$ cat config.mk
export PLATFORM = asap7
export DESIGN_NAME = nora_slv_master
export DESIGN_NICKNAME = d
export VERILOG_FILES = /design/src/rtl/nora_slv_master.sv
export SDC_FILE = /design/constraint.sdc
export NUM_CORES = 1
export LEC_CHECK = 0
export BUFFER_PORTS_ARGS = -buffer_cell BUFx4_ASAP7_75t_R
export CAP_MARGIN = 30
export CORE_AREA = 1 1 6.7 8.2
export CORNER = TC
export CTS_CLUSTER_DIAMETER = 15
export DETAILED_ROUTE_END_ITERATION = 8
export DIE_AREA = 0 0 7.7 9.2
export HOLD_SLACK_MARGIN = 10.0
export PLACE_DENSITY = 0.78
export SYNTH_ARGS = -nofsm -noshare
export SYNTH_HDL_FRONTEND = slang
export SYNTH_SLANG_ARGS = --single-unit
$ cat constraint.sdc
# times in ps, capacitances in fF
create_clock -name clk -period 230 [get_ports clk]
set_input_delay 23 -clock clk [delete_from_list [all_inputs] [get_ports clk]]
set_output_delay 23 -clock clk [all_outputs]
set_load 1 [all_outputs]
$ cat src/rtl/nora_slv_master.sv
// rtl/nora_slv_master.sv - NORA slave register bus initiator: one command in, one timed bus access, one response out.
module nora_slv_master #(
    parameter int ACCESS_CYCLES = 4,
    parameter int GAP_CYCLES    = 1
) (
    input  logic       clk,
    input  logic       reset,
    input  logic       cmd_valid_i,
    output logic       cmd_ready_o,
    input  logic       cmd_rwn_i,
    input  logic [4:0] cmd_addr_i,
    input  logic [7:0] cmd_wdata_i,
    output logic       rsp_valid_o,
    input  logic       rsp_ready_i,
    output logic [7:0] rsp_rdata_o,
    output logic       rsp_wr_o,
    output logic [4:0] slv_addr_o,
    output logic [7:0] slv_datawr_o,
    output logic       slv_datawr_valid_o,
    output logic       slv_req_o,
    output logic       slv_rwn_o,
    input  logic [7:0] slv_datard_i,
    output logic       busy_o
);
    localparam int AC_C  = (ACCESS_CYCLES < 2) ? 2 : ((ACCESS_CYCLES > 15) ? 15 : ACCESS_CYCLES);
    localparam int GAP_C = (GAP_CYCLES < 0) ? 0 : ((GAP_CYCLES > 7) ? 7 : GAP_CYCLES);
    // Terminal counts: ACCESS lasts AC_C-1 cycles, the strobe cycle follows.
    localparam logic [3:0] ACC_LAST = 4'(AC_C - 2);
    localparam logic [3:0] GAP_LAST = 4'((GAP_C > 0) ? (GAP_C - 1) : 0);

    typedef enum logic [2:0] {
        S_IDLE,
        S_ACCESS,
        S_STROBE,
        S_RESP,
        S_GAP
    } state_t;

    state_t     state_q, state_d;
    logic [3:0] cnt_q, cnt_d;
    logic [4:0] addr_q, addr_d;
    logic [7:0] wdata_q, wdata_d;
    logic       rwn_q, rwn_d;
    logic [7:0] rdata_q, rdata_d;

    function automatic logic [3:0] sat_inc(input logic [3:0] v);
        return (v == 4'hF) ? v : (v + 4'd1);
    endfunction

    always_ff @(posedge clk or posedge reset) begin
        if (reset) begin
            state_q <= S_IDLE;
            cnt_q   <= 4'd0;
            addr_q  <= 5'd0;
            wdata_q <= 8'd0;
            rwn_q   <= 1'b1;
            rdata_q <= 8'd0;
        end else begin
            state_q <= state_d;
            cnt_q   <= cnt_d;
            addr_q  <= addr_d;
            wdata_q <= wdata_d;
            rwn_q   <= rwn_d;
            rdata_q <= rdata_d;
        end
    end

    always_comb begin
        state_d            = state_q;
        cnt_d              = cnt_q;
        addr_d             = addr_q;
        wdata_d            = wdata_q;
        rwn_d              = rwn_q;
        rdata_d            = rdata_q;
        cmd_ready_o        = 1'b0;
        rsp_valid_o        = 1'b0;
        rsp_wr_o           = 1'b0;
        slv_req_o          = 1'b0;
        slv_datawr_valid_o = 1'b0;
        slv_rwn_o          = 1'b1;
        case (state_q)
            S_IDLE: begin
                // Gated by reset so the handshake reads 0 while reset is held.
                cmd_ready_o = ~reset;
                if (cmd_valid_i) begin
                    addr_d  = cmd_addr_i;
                    wdata_d = cmd_wdata_i;
                    rwn_d   = cmd_rwn_i;
                    cnt_d   = 4'd0;
                    state_d = S_ACCESS;
                end
            end
            S_ACCESS: begin
                slv_req_o = 1'b1;
                slv_rwn_o = rwn_q;
                if (cnt_q >= ACC_LAST) begin
                    cnt_d   = 4'd0;
                    state_d = S_STROBE;
                end else begin
                    cnt_d = sat_inc(cnt_q);
                end
            end
            S_STROBE: begin
                slv_req_o          = 1'b1;
                slv_datawr_valid_o = 1'b1;
                slv_rwn_o          = rwn_q;
                rdata_d            = rwn_q ? slv_datard_i : 8'h00;
                state_d            = S_RESP;
            end
            S_RESP: begin
                rsp_valid_o = 1'b1;
                rsp_wr_o    = ~rwn_q;
                if (rsp_ready_i) begin
                    cnt_d   = 4'd0;
                    state_d = (GAP_C == 0) ? S_IDLE : S_GAP;
                end
            end
            S_GAP: begin
                if (cnt_q >= GAP_LAST) begin
                    cnt_d   = 4'd0;
                    state_d = S_IDLE;
                end else begin
                    cnt_d = sat_inc(cnt_q);
                end
            end
            default: begin
                cnt_d   = 4'd0;
                state_d = S_IDLE;
            end
        endcase
    end

    assign slv_addr_o   = addr_q;
    assign slv_datawr_o = wdata_q;
    assign rsp_rdata_o  = rdata_q;
    assign busy_o       = (state_q != S_IDLE);

endmodule
$ cat asap7_excerpts/config.mk
# From asap7/config.mk (excerpt)
# A value set with ?= is a default, which the design's own settings replace.
export DONT_USE_CELLS          = *x1p*_ASAP7* *xp*_ASAP7*
export DONT_USE_CELLS          += SDF* ICG*
export IO_PLACER_H             ?= M4
export IO_PLACER_V             ?= M5
export PLACE_DENSITY ?= 0.60
export MIN_ROUTING_LAYER       ?= M2
export MIN_CLK_ROUTING_LAYER   ?= M4
export MAX_ROUTING_LAYER       ?= M7
$ cat asap7_excerpts/tech.lef
# From asap7/lef/asap7_tech_1x_201209.lef (excerpt)
LAYER M1
  TYPE ROUTING ;
  DIRECTION VERTICAL ;
  PITCH 0.036 ;
  WIDTH 0.018 ;
END M1
LAYER M2
  TYPE ROUTING ;
  DIRECTION HORIZONTAL ;
  WIDTH 0.018 ;
  PITCH 0.045 0.036 ;
END M2
LAYER M3
  TYPE ROUTING ;
  DIRECTION VERTICAL ;
  PITCH 0.036 ;
  WIDTH 0.018 ;
END M3
LAYER M4
  TYPE ROUTING ;
  DIRECTION HORIZONTAL ;
  PITCH 0.048 ;
  WIDTH 0.024 ;
END M4
LAYER M5
  TYPE ROUTING ;
  DIRECTION VERTICAL ;
  PITCH 0.048 ;
  WIDTH 0.024 ;
END M5
LAYER M6
  TYPE ROUTING ;
  DIRECTION HORIZONTAL ;
  PITCH 0.064 ;
  WIDTH 0.032 ;
END M6
LAYER M7
  TYPE ROUTING ;
  DIRECTION VERTICAL ;
  PITCH 0.064 ;
  WIDTH 0.032 ;
  TYPE ROUTING ;
  DIRECTION VERTICAL ;
END M7
# From asap7/lef/asap7sc7p5t_28_R_1x_220121a.lef (excerpt)
SITE asap7sc7p5t
  CLASS CORE ;
  SIZE 0.054 BY 0.270 ;
END asap7sc7p5t
$ cat asap7_excerpts/setRC.tcl
# From asap7/setRC.tcl (excerpt)
# kohm/um and fF/um, for estimates until the routed wires are extracted.
set_layer_rc -layer M2 -resistance 4.62311E-02 -capacitance 1.84542E-01
set_layer_rc -layer M3 -resistance 3.63251E-02 -capacitance 1.53955E-01
set_layer_rc -layer M4 -resistance 2.03083E-02 -capacitance 1.89434E-01
set_layer_rc -layer M5 -resistance 1.93005E-02 -capacitance 1.71593E-01
set_layer_rc -layer M6 -resistance 1.18619E-02 -capacitance 1.76146E-01
set_layer_rc -layer M7 -resistance 1.25311E-02 -capacitance 1.47030E-01
set_wire_rc -signal -resistance 3.23151E-02 -capacitance 1.73323E-01
set_wire_rc -clock -resistance 5.13971E-02 -capacitance 1.44549E-01
$ cat asap7_excerpts/cells.lib
/* Excerpt of the cell library that the flow read, with its values unchanged. Cells: for some kinds
   of gate, the type with the most total area after synthesis of run 1. It also covers part of the
   worst setup path after synthesis of run 1. Delay tables are given for some arcs of that path, cut
   to the rows and columns near its slews and loads. Of an arc's conditions, only those that set its
   delay on the path are kept. Units and nominal conditions, the same in each file, are given once.
   Everything else is left out. */
/* asap7/lib/NLDM/asap7sc7p5t_AO_RVT_TT_nldm_211120.lib.gz */
library (asap7sc7p5t_AO_RVT_TT_nldm_211120) {
  delay_model : table_lookup;
  capacitive_load_unit (1,ff);
  leakage_power_unit : "1pW";
  time_unit : "1ps";
  voltage_unit : "1V";
  input_threshold_pct_fall : 50;
  input_threshold_pct_rise : 50;
  nom_temperature : 25;
  nom_voltage : 0.7;
  output_threshold_pct_fall : 50;
  output_threshold_pct_rise : 50;
  slew_lower_threshold_pct_fall : 10;
  slew_lower_threshold_pct_rise : 10;
  slew_upper_threshold_pct_fall : 90;
  slew_upper_threshold_pct_rise : 90;
  operating_conditions (PVT_0P7V_25C) {
    process : 1;
    temperature : 25;
    voltage : 0.7;
  }
  lu_table_template (delay_template_7x7_x1) {
    variable_1 : input_net_transition;
    variable_2 : total_output_net_capacitance;
  }
  cell (AO21x1_ASAP7_75t_R) {
    area : 0.08748;
    leakage_power () {
      value : 121.333;
    }
    pin (Y) {
      direction : output;
      function : "(A1 * A2) + (B)";
    }
    pin (A1) {
      direction : input;
      capacitance : 0.556025;
    }
    pin (A2) {
      direction : input;
      capacitance : 0.57002;
    }
    pin (B) {
      direction : input;
      capacitance : 0.570737;
    }
  }
  cell (AO21x2_ASAP7_75t_R) {
    area : 0.10206;
    pin (Y) {
      direction : output;
      function : "(A1 * A2) + (B)";
      timing () {
        related_pin : "B";
        timing_sense : positive_unate;
        timing_type : combinational;
        when : "(!A1 * A2)";
        cell_rise (delay_template_7x7_x1) {
          index_1 ("5, 10, 20");
          index_2 ("1.44, 2.88");
          values ( \
            "15.6328, 18.9114", \
            "17.4474, 20.7418", \
            "20.6927, 23.9607" \
          );
        }
      }
    }
    pin (A1) {
      direction : input;
      capacitance : 0.556339;
    }
    pin (A2) {
      direction : input;
      capacitance : 0.5718;
    }
    pin (B) {
      direction : input;
      capacitance : 0.572446;
    }
  }
}
/* asap7/lib/NLDM/asap7sc7p5t_INVBUF_RVT_TT_nldm_220122.lib.gz */
library (asap7sc7p5t_INVBUF_RVT_TT_nldm_211120) {
  lu_table_template (delay_template_7x7_x1) {
    variable_1 : input_net_transition;
    variable_2 : total_output_net_capacitance;
  }
  cell (BUFx6f_ASAP7_75t_R) {
    area : 0.1458;
    pin (Y) {
      direction : output;
      function : "A";
      timing () {
        related_pin : "A";
        timing_sense : positive_unate;
        timing_type : combinational;
        cell_fall (delay_template_7x7_x1) {
          index_1 ("5, 10, 20, 40");
          index_2 ("5.76, 11.52, 23.04");
          values ( \
            "18.1043, 21.8641, 28.5753", \
            "19.9362, 23.7036, 30.4251", \
            "23.4789, 27.2467, 33.9522", \
            "29.6023, 33.501, 40.2615" \
          );
        }
      }
    }
    pin (A) {
      direction : input;
      capacitance : 1.20287;
    }
  }
  cell (INVx1_ASAP7_75t_R) {
    area : 0.04374;
    leakage_power () {
      value : 51.1588;
    }
    pin (Y) {
      direction : output;
      function : "!A";
    }
    pin (A) {
      direction : input;
      capacitance : 0.619928;
    }
  }
  cell (INVx8_ASAP7_75t_R) {
    area : 0.1458;
    pin (Y) {
      direction : output;
      function : "!A";
      timing () {
        related_pin : "A";
        timing_sense : negative_unate;
        timing_type : combinational;
        cell_rise (delay_template_7x7_x1) {
          index_1 ("5, 10, 20, 40");
          index_2 ("5.76, 11.52, 23.04");
          values ( \
            "6.83401, 9.82916, 15.739", \
            "8.65449, 11.6337, 17.5289", \
            "11.387, 15.2391, 21.3323", \
            "15.2626, 20.4394, 28.3252" \
          );
        }
      }
    }
    pin (A) {
      direction : input;
      capacitance : 4.61057;
    }
  }
}
/* asap7/lib/NLDM/asap7sc7p5t_OA_RVT_TT_nldm_211120.lib.gz */
library (asap7sc7p5t_OA_RVT_TT_nldm_211120) {
  cell (OA21x2_ASAP7_75t_R) {
    area : 0.10206;
    leakage_power () {
      value : 177.822;
    }
    pin (Y) {
      direction : output;
      function : "(A1 * B) + (A2 * B)";
    }
    pin (A1) {
      direction : input;
      capacitance : 0.554684;
    }
    pin (A2) {
      direction : input;
      capacitance : 0.584891;
    }
    pin (B) {
      direction : input;
      capacitance : 0.572654;
    }
  }
}
/* asap7/lib/NLDM/asap7sc7p5t_SEQ_RVT_TT_nldm_220123.lib */
library (asap7sc7p5t_SEQ_RVT_TT_nldm_220123) {
  lu_table_template (delay_template_7x7) {
    variable_1 : input_net_transition;
    variable_2 : total_output_net_capacitance;
  }
  cell (DFFASRHQNx1_ASAP7_75t_R) {
    area : 0.37908;
    leakage_power () {
      value : 288.555;
    }
    pin (QN) {
      direction : output;
      function : "IQN";
      timing () {
        related_pin : "CLK";
        timing_sense : non_unate;
        timing_type : rising_edge;
        cell_rise (delay_template_7x7) {
          index_1 ("5, 10");
          index_2 ("2.88, 5.76");
          values ( \
            "65.0016, 79.1087", \
            "66.7304, 80.8384" \
          );
        }
      }
    }
    pin (CLK) {
      direction : input;
      capacitance : 0.462899;
    }
    pin (D) {
      direction : input;
      capacitance : 0.561679;
    }
    pin (RESETN) {
      direction : input;
      capacitance : 0.73979;
    }
    pin (SETN) {
      direction : input;
      capacitance : 1.07945;
    }
    ff (IQN,IQNN) {
      clear : "!SETN";
      clocked_on : "CLK";
      next_state : "!D";
      preset : "!RESETN";
    }
  }
}
/* asap7/lib/NLDM/asap7sc7p5t_SIMPLE_RVT_TT_nldm_211120.lib.gz */
library (asap7sc7p5t_SIMPLE_RVT_TT_nldm_211120) {
  lu_table_template (delay_template_7x7_x1) {
    variable_1 : input_net_transition;
    variable_2 : total_output_net_capacitance;
  }
  cell (AND3x1_ASAP7_75t_R) {
    area : 0.08748;
    leakage_power () {
      value : 100.76;
    }
    pin (Y) {
      direction : output;
      function : "(A * B * C)";
      timing () {
        related_pin : "C";
        timing_sense : positive_unate;
        timing_type : combinational;
        cell_rise (delay_template_7x7_x1) {
          index_1 ("10, 20, 40");
          index_2 ("0.72, 1.44");
          values ( \
            "24.2844, 28.0267", \
            "26.0358, 29.7683", \
            "28.9377, 32.7618" \
          );
        }
      }
    }
    pin (A) {
      direction : input;
      capacitance : 0.589755;
    }
    pin (B) {
      direction : input;
      capacitance : 0.553015;
    }
    pin (C) {
      direction : input;
      capacitance : 0.55229;
    }
  }
  cell (OR3x1_ASAP7_75t_R) {
    area : 0.08748;
    pin (Y) {
      direction : output;
      function : "(A) + (B) + (C)";
      timing () {
        related_pin : "C";
        timing_sense : positive_unate;
        timing_type : combinational;
        cell_fall (delay_template_7x7_x1) {
          index_1 ("20, 40");
          index_2 ("0.72, 1.44");
          values ( \
            "31.1625, 34.7543", \
            "34.8504, 38.4776" \
          );
        }
      }
    }
    pin (A) {
      direction : input;
      capacitance : 0.591509;
    }
    pin (B) {
      direction : input;
      capacitance : 0.553062;
    }
    pin (C) {
      direction : input;
      capacitance : 0.553348;
    }
  }
}
## After elaboration in Yosys (flattened, before gate mapping)

Cells that the tools add are included.

| cells by class | value |
|---|---|
| add/sub/neg operators | 1 |
| multiply operators | 0 |
| divide/modulo/power cells | 0 |
| order comparisons | 1 |
| eq/ne operators | 8 |
| shift operators | 0 |
| muxes and demuxes | 16 |
| bitwise gates (word level) | 3 |
| reduce and logical (&&, ||, !) cells | 6 |

Operators with widths:

| cell | number |
|---|---|
| two-way mux 4 bit | 4 |
| one-hot mux 4 bit (4 select lines) | 1 |
| one-hot mux 3 bit (4 select lines) | 1 |
| two-way mux 3 bit | 3 |
| two-way mux 8 bit | 1 |
| equality test 3 x 2 -> 1 bit (second input constant) | 2 |
| two-way mux 1 bit | 6 |
| inequality test 2 bit (second input constant) | 3 |
| adder 4 x 1 -> 4 bit (second input constant) | 1 |
| equality test 4 bit (second input constant) | 1 |
| >= comparator 4 x 2 -> 1 bit (second input constant) | 1 |
| AND reduction 4 bit | 1 |
| equality test 3 x 1 -> 1 bit (second input constant) | 1 |
| zero test 3 bit | 1 |
| inequality test 3 bit (second input constant) | 1 |
| inverter 1 bit | 3 |
| AND reduction 3 bit | 1 |
| nonzero test 3 bit | 1 |
| AND reduction 2 bit | 1 |
| OR reduction 2 bit | 1 |

| storage, ports and cells | value |
|---|---|
| flip-flop bits (word level) | 29 |
| bits in latches | 0 |
| bits in writable memories | 0 |
| bits in read-only memories | 0 |
| input bits | 26 |
| memories kept | 0 |

## Logic depth before layout (Yosys ltp)

Gate-level depths: netlist of run 1.

| depth | value |
|---|---|
| depth after elaboration | 4 |
| depth in mapped cells | 7 |
| depth with buffers taken out | 5 |

## Least setup slack after synthesis of run 1

OpenSTA, ideal clock, no wires.

| timing path | value |
|---|---|
| kind | register to register |
| start point | reg state_q[0] |
| end point | reg rdata_q[6] (netlist: rsp_rdata_o[6]) |
| setup time | 18.7 ps |
| data arrival time | 194.8 ps |
| slack | 16.4 ps |
| stages on the path, launching flop included | 7 |
| buffers on the path | 1 |
| clock period less this slack | 213.6 ps |
| path through | DFFASRHQNx1 > INVx2 > OR3x1 > BUFx6f > INVx8 > AND3x1 > AO21x2 |

| between the ends | value |
|---|---|
| cells in the longest elaborated chain, start to end | 1 |

Ends and longest elaborated chain:

| what | line | RTL |
|---|---|---|
| from (decl) | 39 | `state_t state_q, state_d;` |
| from (signal assigned) | 59 | `state_q <= state_d;` |
| equality test 3 x 2 -> 1 bit | 81 | `case (state_q)` |
| to (signal assigned) | 64 | `rdata_q <= rdata_d;` |
| to (decl) | 44 | `logic [7:0] rdata_q, rdata_d;` |

Every way passes these cells.
A chain may end at the register's enable or synchronous reset.

## Final worst setup path of run 1

| timing path | value |
|---|---|
| start point | reg state_q[0] |
| end point | out slv_rwn_o |

| between the ends | value |
|---|---|
| cells in the longest elaborated chain, start to end | 3 |
| elaborated cells between the ends (all ways) | 4 |

Ends and longest elaborated chain:

| what | line | RTL |
|---|---|---|
| equality test 3 x 1 -> 1 bit or equality test 3 x 2 -> 1 bit (tied branches) | 81 |  |
| OR reduction 2 bit (no line) (*) | - |  |
| two-way mux 1 bit (*) | 81 |  |
| to (decl) | 21 | `output logic slv_rwn_o,` |

Every way passes the cells marked *; elsewhere a longest branch is shown, timed or not.

## Use of the excerpt's cells after synthesis of run 1

Instances and area:

| cell type | number | area of all instances (µm²) |
|---|---|---|
| DFFASRHQNx1 | 27 | 10.235 |
| OA21x2 | 15 | 1.531 |
| AO21x1 | 16 | 1.400 |
| INVx1 | 28 | 1.225 |
| AND3x1 | 12 | 1.050 |
| AO21x2 | 8 | 0.816 |
| BUFx6f | 5 | 0.729 |
| OR3x1 | 2 | 0.175 |
| INVx8 | 1 | 0.146 |
| other types (10) | 18 | 1.677 |
| all cells | 132 | 18.983 |

## Worst setup path after synthesis of run 1, arc by arc

OpenSTA, ideal clock, no wires.

| start of the path | value |
|---|---|
| kind | register to register |
| clock arrival at the launching flip-flop | 0.0 ps |

Arcs:

| cell type | arc | transitions | slew at the input (ps) | fanout | load (fF) | cell delay (ps) |
|---|---|---|---|---|---|---|
| DFFASRHQNx1 | CLK to QN | rise to rise | 0.0 | 5 | 3.81 | 67.8 |
| INVx2 | A to Y | rise to fall | 47.0 | 6 | 3.23 | 19.2 |
| OR3x1 | C to Y | fall to fall | 21.3 | 1 | 1.20 | 33.8 |
| BUFx6f | A to Y | fall to fall | 16.0 | 9 | 9.18 | 24.3 |
| INVx8 | A to Y | fall to rise | 15.2 | 9 | 5.42 | 9.9 |
| AND3x1 | C to Y | rise to rise | 10.7 | 1 | 0.57 | 23.6 |
| AO21x2 | B to Y | rise to rise | 12.5 | 1 | 0.56 | 16.2 |

| end of the path | value |
|---|---|
| data arrival time | 194.8 ps |
| data required time | 211.3 ps |
| slack | 16.4 ps |

==> impl_results.md, run 1 <==
* Clock power share at 7.3%
* Sw Share at 32.5%
* Starting Density at 47.7%
* Final period util at 113%
* Clock tree sinks at 27
* Max Freq at 3850 MHz
* Die Ht at 9.20 µm
* Worst Slack Setup Final at -29.5 ps
* Reg2reg path depth at 6
* CP max FO at 3
* Crit path capture type: output port
* Num rows at 26
* # diodes at 0
* Power share of the combinational group at 61.9%
* Clock buffer depth at 2
* Leakage at 25.9 nW
* Failing checks: negative setup slack
* Critical path's slowest cell: DFFASRHQNx1
* Final Cell Area at 31.5 µm²
* CTS buffer count at 3
* Int Pwr at 0.000555 W
* Final Instance Count excl. Fillers at 313
* Synth-to-layout area growth at 65.9%
* I/O pin total at 54
* Reg-to-Reg Start: state_q[0]
* Crit path kind: flip-flop to output port
* Outcome: finished with violations
* Largest cells by area after synthesis: DFFASRHQNx1, OA21x2, AO21x1
* Dpl ws at 20.2 ps
* Root buffer cell: BUFx2
* Mapped Cells at 132
* Routed length on M2 at 139 µm
* DR vias at 1645
* Global-route wire length before repair at 752 µm
* CTS tree: done
* Final WL at 454 µm
* Horiz. Die Dim at 7.70 µm
* Final setup TNS at -135 ps
* Highest Signal Layer: M5
* Maxcap violations at 0
* DRT iter0 DRCs at 23
* DP Wirelength at 318 µm
* Minimum clock period at 259 ps
* Worst slew pin tran at ~79 ps
* Peak VDD IR at about 13 mV
* Fraction of layout cells with a size suffix above 1 at 57.5%
* # setup viols final at 7
* Sequential cell area at 10.2 µm²
* M3 routed WL at 256 µm
* Synth top area share at a little over half
* Ys Warns at 1
* Clock-pin slew on the worst setup and hold paths at ~48 ps
* M4 wire len at roughly 38 µm
* Area occupied by multi-input gates at 6.77 µm²
* Netlist Area Pre-Place at 19.0 µm²
* Largest net degree at the start of global routing at 28
* HP Class: input port to asynchronous set/reset pin
* Slew headroom at between 70 and 80%
* RePlAce Congestion at 0.507
* DRC Markers at 0
* P_sw at 0.000267 W
* Routed len/inst at between 1 and 1.5 µm
* Worst Clk Skew at 5.30 ps
* Crit path arrival time at 236 ps
* Final Max Slew Viols at 0
* Pre-antenna DRT Iters at 3
* Placed instance count at 263
* Worst EP required at 207 ps
* Final core utilization at 79.1%
* Post-DRT Antenna Nets at 0
* Synth Register Bits at 27
* Critical-path cell list: BUFx3 -> XOR2x2 -> AND2x4 -> NAND2x2 -> BUFx6f
* GRT overflow at 0
* Total Die Area at 70.8 µm²
* CTS H-tree lvls at 1
* Layout fillers at 178
* Total GRT Usage at under 10%
* Post-synthesis sequential area ratio at about 54%
* Vias in the first global route at 1701
* Post-synth cell types at 19
* IO Port Bufs at 53
* Worst stage delay on the critical path at 77 ps
* Total core area at 39.8 µm²
* Cell taking the most area after synthesis: DFFASRHQNx1
* Nets at 288
* RSZ-0062 raised after global routing: yes
* Pwr/cell area at 26100 nW/µm²
* Avg Cell Area, Syn at 0.144 µm²
* Reg2reg end: rsp_rdata_o[5]
* Flop pwr share at 30.8%
* Routed vias/inst at between 5 and 6
* Clk Latency, worst-skew pair at 52 ps
* Reg-to-reg setup timing slack at roughly 4.7 ps
* Final hold vios at 0
* CP Launch Type: flip-flop
* Area post-placement at about 27 µm²
## timing repair
action,CTS,global route
pin swaps,5,5
endpoints found under the setup margin,7,28
gates resized for setup,25,3
hold buffers,38,0
endpoints found under the hold margin,23,0
setup buffers,6,1
gates cloned,0,1
## layer usage
layer | vias up | track usage, %
M3 | 97 | 18.5
M7 | - | 0
M2 | 868 | 15.1
M6 | 0 | 0
M5 | 0 | 2.31
M1 | 650 | -
M4 | 30 | 2.76
## kinds of logic after synthesis
| kind of cell | share of synthesized area, % |
|---|---|
| AOI/OAI and AO/OA | 21.6 |
| xor gates and xnor gates | 0.845 |
| DFF | 53.9 |
| other | 0.230 |
| and+or+nand+nor | 11.4 |
| buffers and inverters | 12.1 |
## cells in the mapped netlist
library cell  number
INVx1             28
DFFASRHQNx1       27
AO21x1            16
OA21x2            15
AND3x1            12
AO21x2             8
AND2x2             6
BUFx6f             5
AO32x1             2
INVx2              2
NAND2x1            2
OR3x1              2
BUFx2              1
INVx8              1
NAND2x2            1
OA211x2            1
OR2x2              1
TIEHIx1            1
XOR2x2             1
## how the worst max path moves through the flow
stage	from	to	slack (ps)
after floorplan	state_q[0]	rsp_rdata_o[6]	16
after global placement	state_q[2]	slv_datawr_o[1]	23
after detailed placement	state_q[0]	slv_datawr_o[4]	20
after CTS	state_q[0]	slv_rwn_o	-29
after global routing	state_q[1]	slv_rwn_o	-37
final	state_q[0]	slv_rwn_o	-29
## registers in the layout, summed over array words and instances (netlist names)
register and count:
cnt_q 2, rwn_q 1, rsp_rdata_o 8, state_q 3, slv_addr_o 5, slv_datawr_o 8
## cell type report
| type | instances | share of cell area [%] |
|---|---|---|
| clock inverters | 1 | 0.278 |
| clock buffers | 3 | 0.694 |
| inverters | 31 | 4.86 |
| flip-flops and latches | 27 | 32.5 |
| tie cells | 27 | 3.75 |
| well taps | 52 | 4.81 |
| multi-input cells | 68 | 21.5 |
| repair buffers | 104 | 31.6 |
## placed cells by master (no fill, tap or decap), types with 2 or more instances in the layout
cell type,Yosys,final
BUFx12f,0,2
INVx1,28,26
AND2x2,6,4
TIEHIx1,1,27
OA21x2,15,15
DFFASRHQNx1,27,27
AO32x1,2,2
AO21x1,16,16
NAND2x2,1,3
BUFx6f,5,6
AND3x1,12,11
BUFx3,0,10
BUFx4,0,47
BUFx2,1,41
AO21x2,8,8
AND2x4,0,2
INVx2,2,3
## worst max-delay path, delay by kind of cell, from the launching register on
family	cells	cell delay [ps]
flip-flops	1	77
buffers and inverters	2	45
XOR/XNOR	1	33
AND/OR/NAND/NOR	2	29
## per-stage QoR
| stage | total power, W | hold WS [ps] |
|---|---|---|
| after detailed placement | 0.000687 | 56.4 |
| after CTS | 0.000808 | 11.0 |
| final | 0.000821 | 8.62 |
| after global placement | 0.000680 | 56.3 |
| after global routing | 0.000847 | 11.1 |
| after floorplan | 0.000541 | 29.8 |
## power groups by stage
stage          Clock [W]  Combinational (W)  Sequential [W]
3_3_place_gp           0           0.000423        0.000257
2_1_floorplan          0           0.000284        0.000258
3_5_place_dp           0           0.000429        0.000258
6_report       0.0000597           0.000509        0.000253
4_1_cts        0.0000595           0.000496        0.000253
5_1_grt        0.0000626           0.000528        0.000256
Note: power is estimated with default switching activity, not from simulation.
==> run 2, diff against run 1 <==
CELL_PAD_IN_SITES_DETAIL_PLACEMENT = 1   (was not set)
CELL_PAD_IN_SITES_GLOBAL_PLACEMENT = 2   (was not set)
CORE_AREA = 1 1 8.1 10.1   (was 1 1 6.7 8.2)
DIE_AREA = 0 0 9.1 11.1   (was 0 0 7.7 9.2)
PLACE_DENSITY = not set   (was 0.78)
PLACE_DENSITY_LB_ADDON = 0.1   (was not set)
==> impl_results.md, run 2 (synthesized netlist as in run 1, its figures left out) <==
* Pre-antenna DRT Iters at 2
* Final Instance Count excl. Fillers at approximately 330
* Routed vias/inst at 5.05
* Worst Clk Skew at roughly 4.9 ps
* DP Wirelength at about 340 µm
* CTS buffer count at 3
* Clock tree sinks at 27
* IO Port Bufs at 53
* Max Freq at 3840 MHz
* Routed len/inst at 1.46 µm
* DRC Markers at 0
* Critical path's top delay family: flip-flops
* Vias in the first global route at between 1500 and 2000
* Num rows at 33
* Total Die Area at 101 µm²
* Worst EP required at 207 ps
* RSZ-0062 raised after global routing: yes
* Failing checks: negative setup slack
* M4 wire len at 38 µm
* Commonest non-fill, non-tap cell in the layout: BUFx4
* Worst stage delay on the critical path at slightly below 80 ps
* Crit path arrival time at 238 ps
* Post-DRT Antenna Nets at 0
* Total core area at 63.0 µm²
* CP max FO at 4
* Crit path capture type: output port
* Crit path kind: flip-flop to output port
* CP Launch Type: flip-flop
* Critical-path cell list: BUFx3 -> XOR2x2 -> AND2x4 -> NAND2x2 -> BUFx6f
* Reg-to-reg setup timing slack at -6 ps
* Highest Signal Layer: M5
* Pwr/cell area at 26000 nW/µm²
* DRT iter0 DRCs at 18
* Sequential cell area at 10.2 µm²
* Worst slew pin tran at ~89 ps
* HP Class: input port to flip-flop
* Routed length on M2 at about 160 µm
* Final Power at between 0.0008 and 0.0009 W
* DR vias at between 1500 and 2000
* Synth-to-layout area growth at 69.5%
* Starting Density at around 30%
* Slew headroom at 72.2%
* Critical path's slowest cell: DFFASRHQNx1
* Final Max Slew Viols at 0
* Leakage at between 20 and 30 nW
* Root buffer cell: BUFx2
* RePlAce Congestion at 0.515
* M3 routed WL at 253 µm
* Worst Slack Setup Final at -30.5 ps
* CTS tree: done
* Final WL at approximately 480 µm
* # diodes at 0
* Die Ht at 11.1 µm
* Largest net degree at the start of global routing at 28
* Layout fillers at 474
* Total GRT Usage at 6.28%
* Minimum clock period at 260 ps
* Horiz. Die Dim at 9.10 µm
* Placed instance count at 275
* GRT overflow at 0
* Outcome: finished with violations
* Clock buffer depth at 2
* Most frequent cells in the layout: BUFx4, BUFx2, INVx1, DFFASRHQNx1, TIEHIx1
* Worst path buffer plus inverter count at 2
* Nets at 290
* I/O pin total at 54
* Clock-pin slew on the worst setup and hold paths at around 46 ps
* Global-route wire length before repair at 795 µm
* CTS H-tree lvls at 1
* Fraction of layout cells with a size suffix above 1 at 57.0%
* Final hold vios at 0
* Area occupied by multi-input gates at slightly below 7 µm²
* # setup viols final at 15
* Maxcap violations at 0
* Clk Latency, worst-skew pair at 51 ps
* Final period util at 113%
* Peak VDD IR at 4.31 mV
[run 2: worst reg2reg max path, stage by stage, from the launching register on]
cell         delay [ps]
DFFASRHQNx1          78
BUFx3                28
OR3x2                45
INVx8                12
BUFx12f              18
AND3x1               23
AO21x2               17
[run 2: worst paths after layout]
kind	to	from	cells after the start
max in group asynchronous	rwn_q	reset	4
min in group asynchronous	slv_datawr_o[0]	reset	4
max	slv_rwn_o	state_q[1]	5
min reg2reg	rsp_rdata_o[1]	rsp_rdata_o[1]	2
min	rsp_rdata_o[2]	slv_datard_i[2]	4
max reg2reg	rsp_rdata_o[4]	state_q[1]	6
[run 2: layer usage]
layer / vias to the layer above / GRT usage, %
M6: 0 / 0
M4: 34 / 2.29
M1: 654 / -
M7: - / 0
M3: 76 / 14.3
M2: 896 / 11.3
M5: 0 / 2.34
[run 2: where the power goes]
part	internal, W	total, W	switching, W
clock network	0.0000318	0.0000735	0.0000417
registers	0.000226	0.000255	0.0000285
logic	0.000316	0.000507	0.000191
[run 2: per-stage QoR]
| stage | setup TNS [ps] | utilization (%) | hold WS [ps] | setup slack (ps) | cell area [µm²] |
|---|---|---|---|---|---|
| after floorplan | 0 | - | 29.8 | 16.4 | 20.1 |
| after global placement | 0 | 42.8 | 56.7 | 7.63 | 27.0 |
| after detailed placement | 0 | 42.8 | 57.0 | 1.83 | 27.0 |
| after CTS | -166 | 50.9 | 20.8 | -33.3 | 32.1 |
| after global routing | -273 | 51.1 | 19.7 | -39.1 | 32.2 |
| final | -161 | 51.1 | 21.8 | -30.5 | 32.2 |
[run 2: repair_timing]
action                     4_1_cts  5_1_grt
setup buffers                   10        2
hold buffers                    39        0
pin swaps                       12        6
cloned                           1        0
hold endpoints to repair        31        0
setup endpoints to repair       22       29
gates resized for setup         27        4
[run 2: layout make-up]
type                            count  area share (%)
Clock buffer                        4            1.31
Inverter                           31            4.71
Multi-Input combinational cell     68            21.0
Sequential cell                    27            31.8
Tap cell                           66            5.98
Tie cell                           27            3.67
Timing Repair Buffer              106            31.5
==> run 3, diff against run 2 <==
MAX_ROUTING_LAYER = M5   (was not set)
==> impl_results.md, run 3 (synthesized netlist as in run 1, its figures left out) <==
* CTS buffer count at 3
* Clock tree sinks at 27
* CTS H-tree lvls at 1
* Peak VDD IR at about 4.7 mV
* Synth-to-layout area growth at 74.0%
* GRT overflow at 0
* Minimum clock period at between 200 and 300 ps
* Outcome: finished with violations
* # diodes at 0
* Root buffer cell: BUFx2
* Die Ht at 11.1 µm
* Nets at ~300
* Leakage at 27.7 nW
* Slew headroom at 72.0%
* Final period util at 111%
* DR vias at between 1500 and 2000
* Final Max Slew Viols at 0
* Area occupied by multi-input gates at a little under 7 µm²
* Clk Latency, worst-skew pair at 51 ps
* CP max FO at 3
* Layout fillers at 480
* Total GRT Usage at 8.39%
* Worst Slack Setup Final at -25.3 ps
* Final hold vios at 0
* Crit path capture type: output port
* DP Wirelength at about 340 µm
* Worst EP required at 207 ps
* Reg2reg path depth at 7
* Fraction of layout cells with a size suffix above 1 at approximately 60%
* Largest net degree at the start of global routing at 28
* Crit path arrival time at 232 ps
* Total core area at 63.0 µm²
* Hold-critical path depth at 3
* CP Launch Type: flip-flop
* CTS tree: done
* RePlAce Congestion at 0.542
* Pre-antenna DRT Iters at 3
* Total Die Area at about 100 µm²
* Post-DRT Antenna Nets at 0
* Global-route wire length before repair at approximately 830 µm
* Sequential cell area at 10.2 µm²
* Pwr/cell area at 26500 nW/µm²
* Clock buffer depth at 2
* Worst slew pin tran at about 90 ps
* Vias in the first global route at roughly 1800
* DRC Markers at 0
* Commonest non-fill, non-tap cell in the layout: BUFx4
* Clock-pin slew on the worst setup and hold paths at 47 ps
* Max Freq at just under 4000 MHz
* Horiz. Die Dim at about 9.1 µm
* Most frequent cells in the layout: BUFx4, BUFx2, DFFASRHQNx1, TIEHIx1, INVx1
* # setup viols final at 26
* Dpl ws at 1.71 ps
* Failing checks: negative setup slack
* Routed len/inst at 1.50 µm
* Final WL at 507 µm
* Crit path kind: flip-flop to output port
* Area post-placement at 27.0 µm²
* Starting Density at between 30% and 40%
* DRT iter0 DRCs at 37
* Num rows at 33
* IO Port Bufs at 53
* Worst Clk Skew at 4.65 ps
* Final Power at 0.000875 W
* HP Class: input port to flip-flop
* RSZ-0062 raised after global routing: yes
* Routed vias/inst at 5.05
* I/O pin total at 54
* Final Cell Area at ~33 µm²
* Maxcap violations at 0
-- run 3: cell types whose count changed in the layout (fill, tap and decap cells not counted), sizes merged --
cell and change:
BUF +8
-- run 3: power breakdown --
part,leakage (nW),internal (W),switching [W],total (W)
combinational,22.5,0.000343,0.000201,0.000545
sequential,4.74,0.000226,0.0000301,0.000256
clock,0.512,0.0000318,0.0000421,0.0000739
total,27.7,0.000601,0.000274,0.000875
-- run 3: metal layers --
layer  vias up  routed length (µm)  track usage [%]
M1         670                   -                -
M2         929                 180             12.5
M3          71                 266             14.3
M4          33                  33             1.91
M5           0                  27             2.30
M6           0                   0                -
M7           -                   0                -
-- run 3: cell type report --
type / instances / area share [%]
repair buffers: 114 / 33.2
flip-flops and latches: 27 / 31.0
multi-input cells: 68 / 20.4
well taps: 66 / 5.83
inverters: 31 / 4.68
tie cells: 27 / 3.57
clock buffers: 4 / 1.28
-- run 3: final timing paths --
check                          startpoint         endpoint  slack (ps)
max reg2reg                    state_q[1]    slv_addr_o[4]          -8
max in group asynchronous           reset            rwn_q         149
max                            state_q[1]        slv_rwn_o         -25
min in group asynchronous           reset  slv_datawr_o[4]          24
min                           cmd_valid_i    slv_addr_o[1]          22
min reg2reg                rsp_rdata_o[1]   rsp_rdata_o[1]          70
-- run 3: metrics by stage --
stage | hold WS, ps | instances | setup TNS [ps] | util (%)
6_report | 22.0 | 337 | -228 | 52.4
5_1_grt | 19.0 | 337 | -411 | 52.4
4_1_cts | 20.1 | 332 | -222 | 51.1
3_5_place_dp | 56.9 | 275 | 0 | 42.8
3_3_place_gp | 56.7 | 275 | 0 | 42.8
2_1_floorplan | 29.8 | 158 | 0 | -
-- run 3: timing repair --
action | 4_1_cts | 5_1_grt
gates resized for setup | 23 | 13
pin swaps | 7 | 16
setup endpoints to repair | 22 | 29
gates cloned | 1 | 1
setup buffers | 13 | 5
hold endpoints to repair | 37 | 0
hold buffers | 39 | 0
-- run 3: critical path: stages (launching register included) --
cell and delay, ps:
DFFASRHQNx1 74, BUFx3 26, XOR2x2 33, AND2x4 21, NAND2x2 9, BUFx6f 17
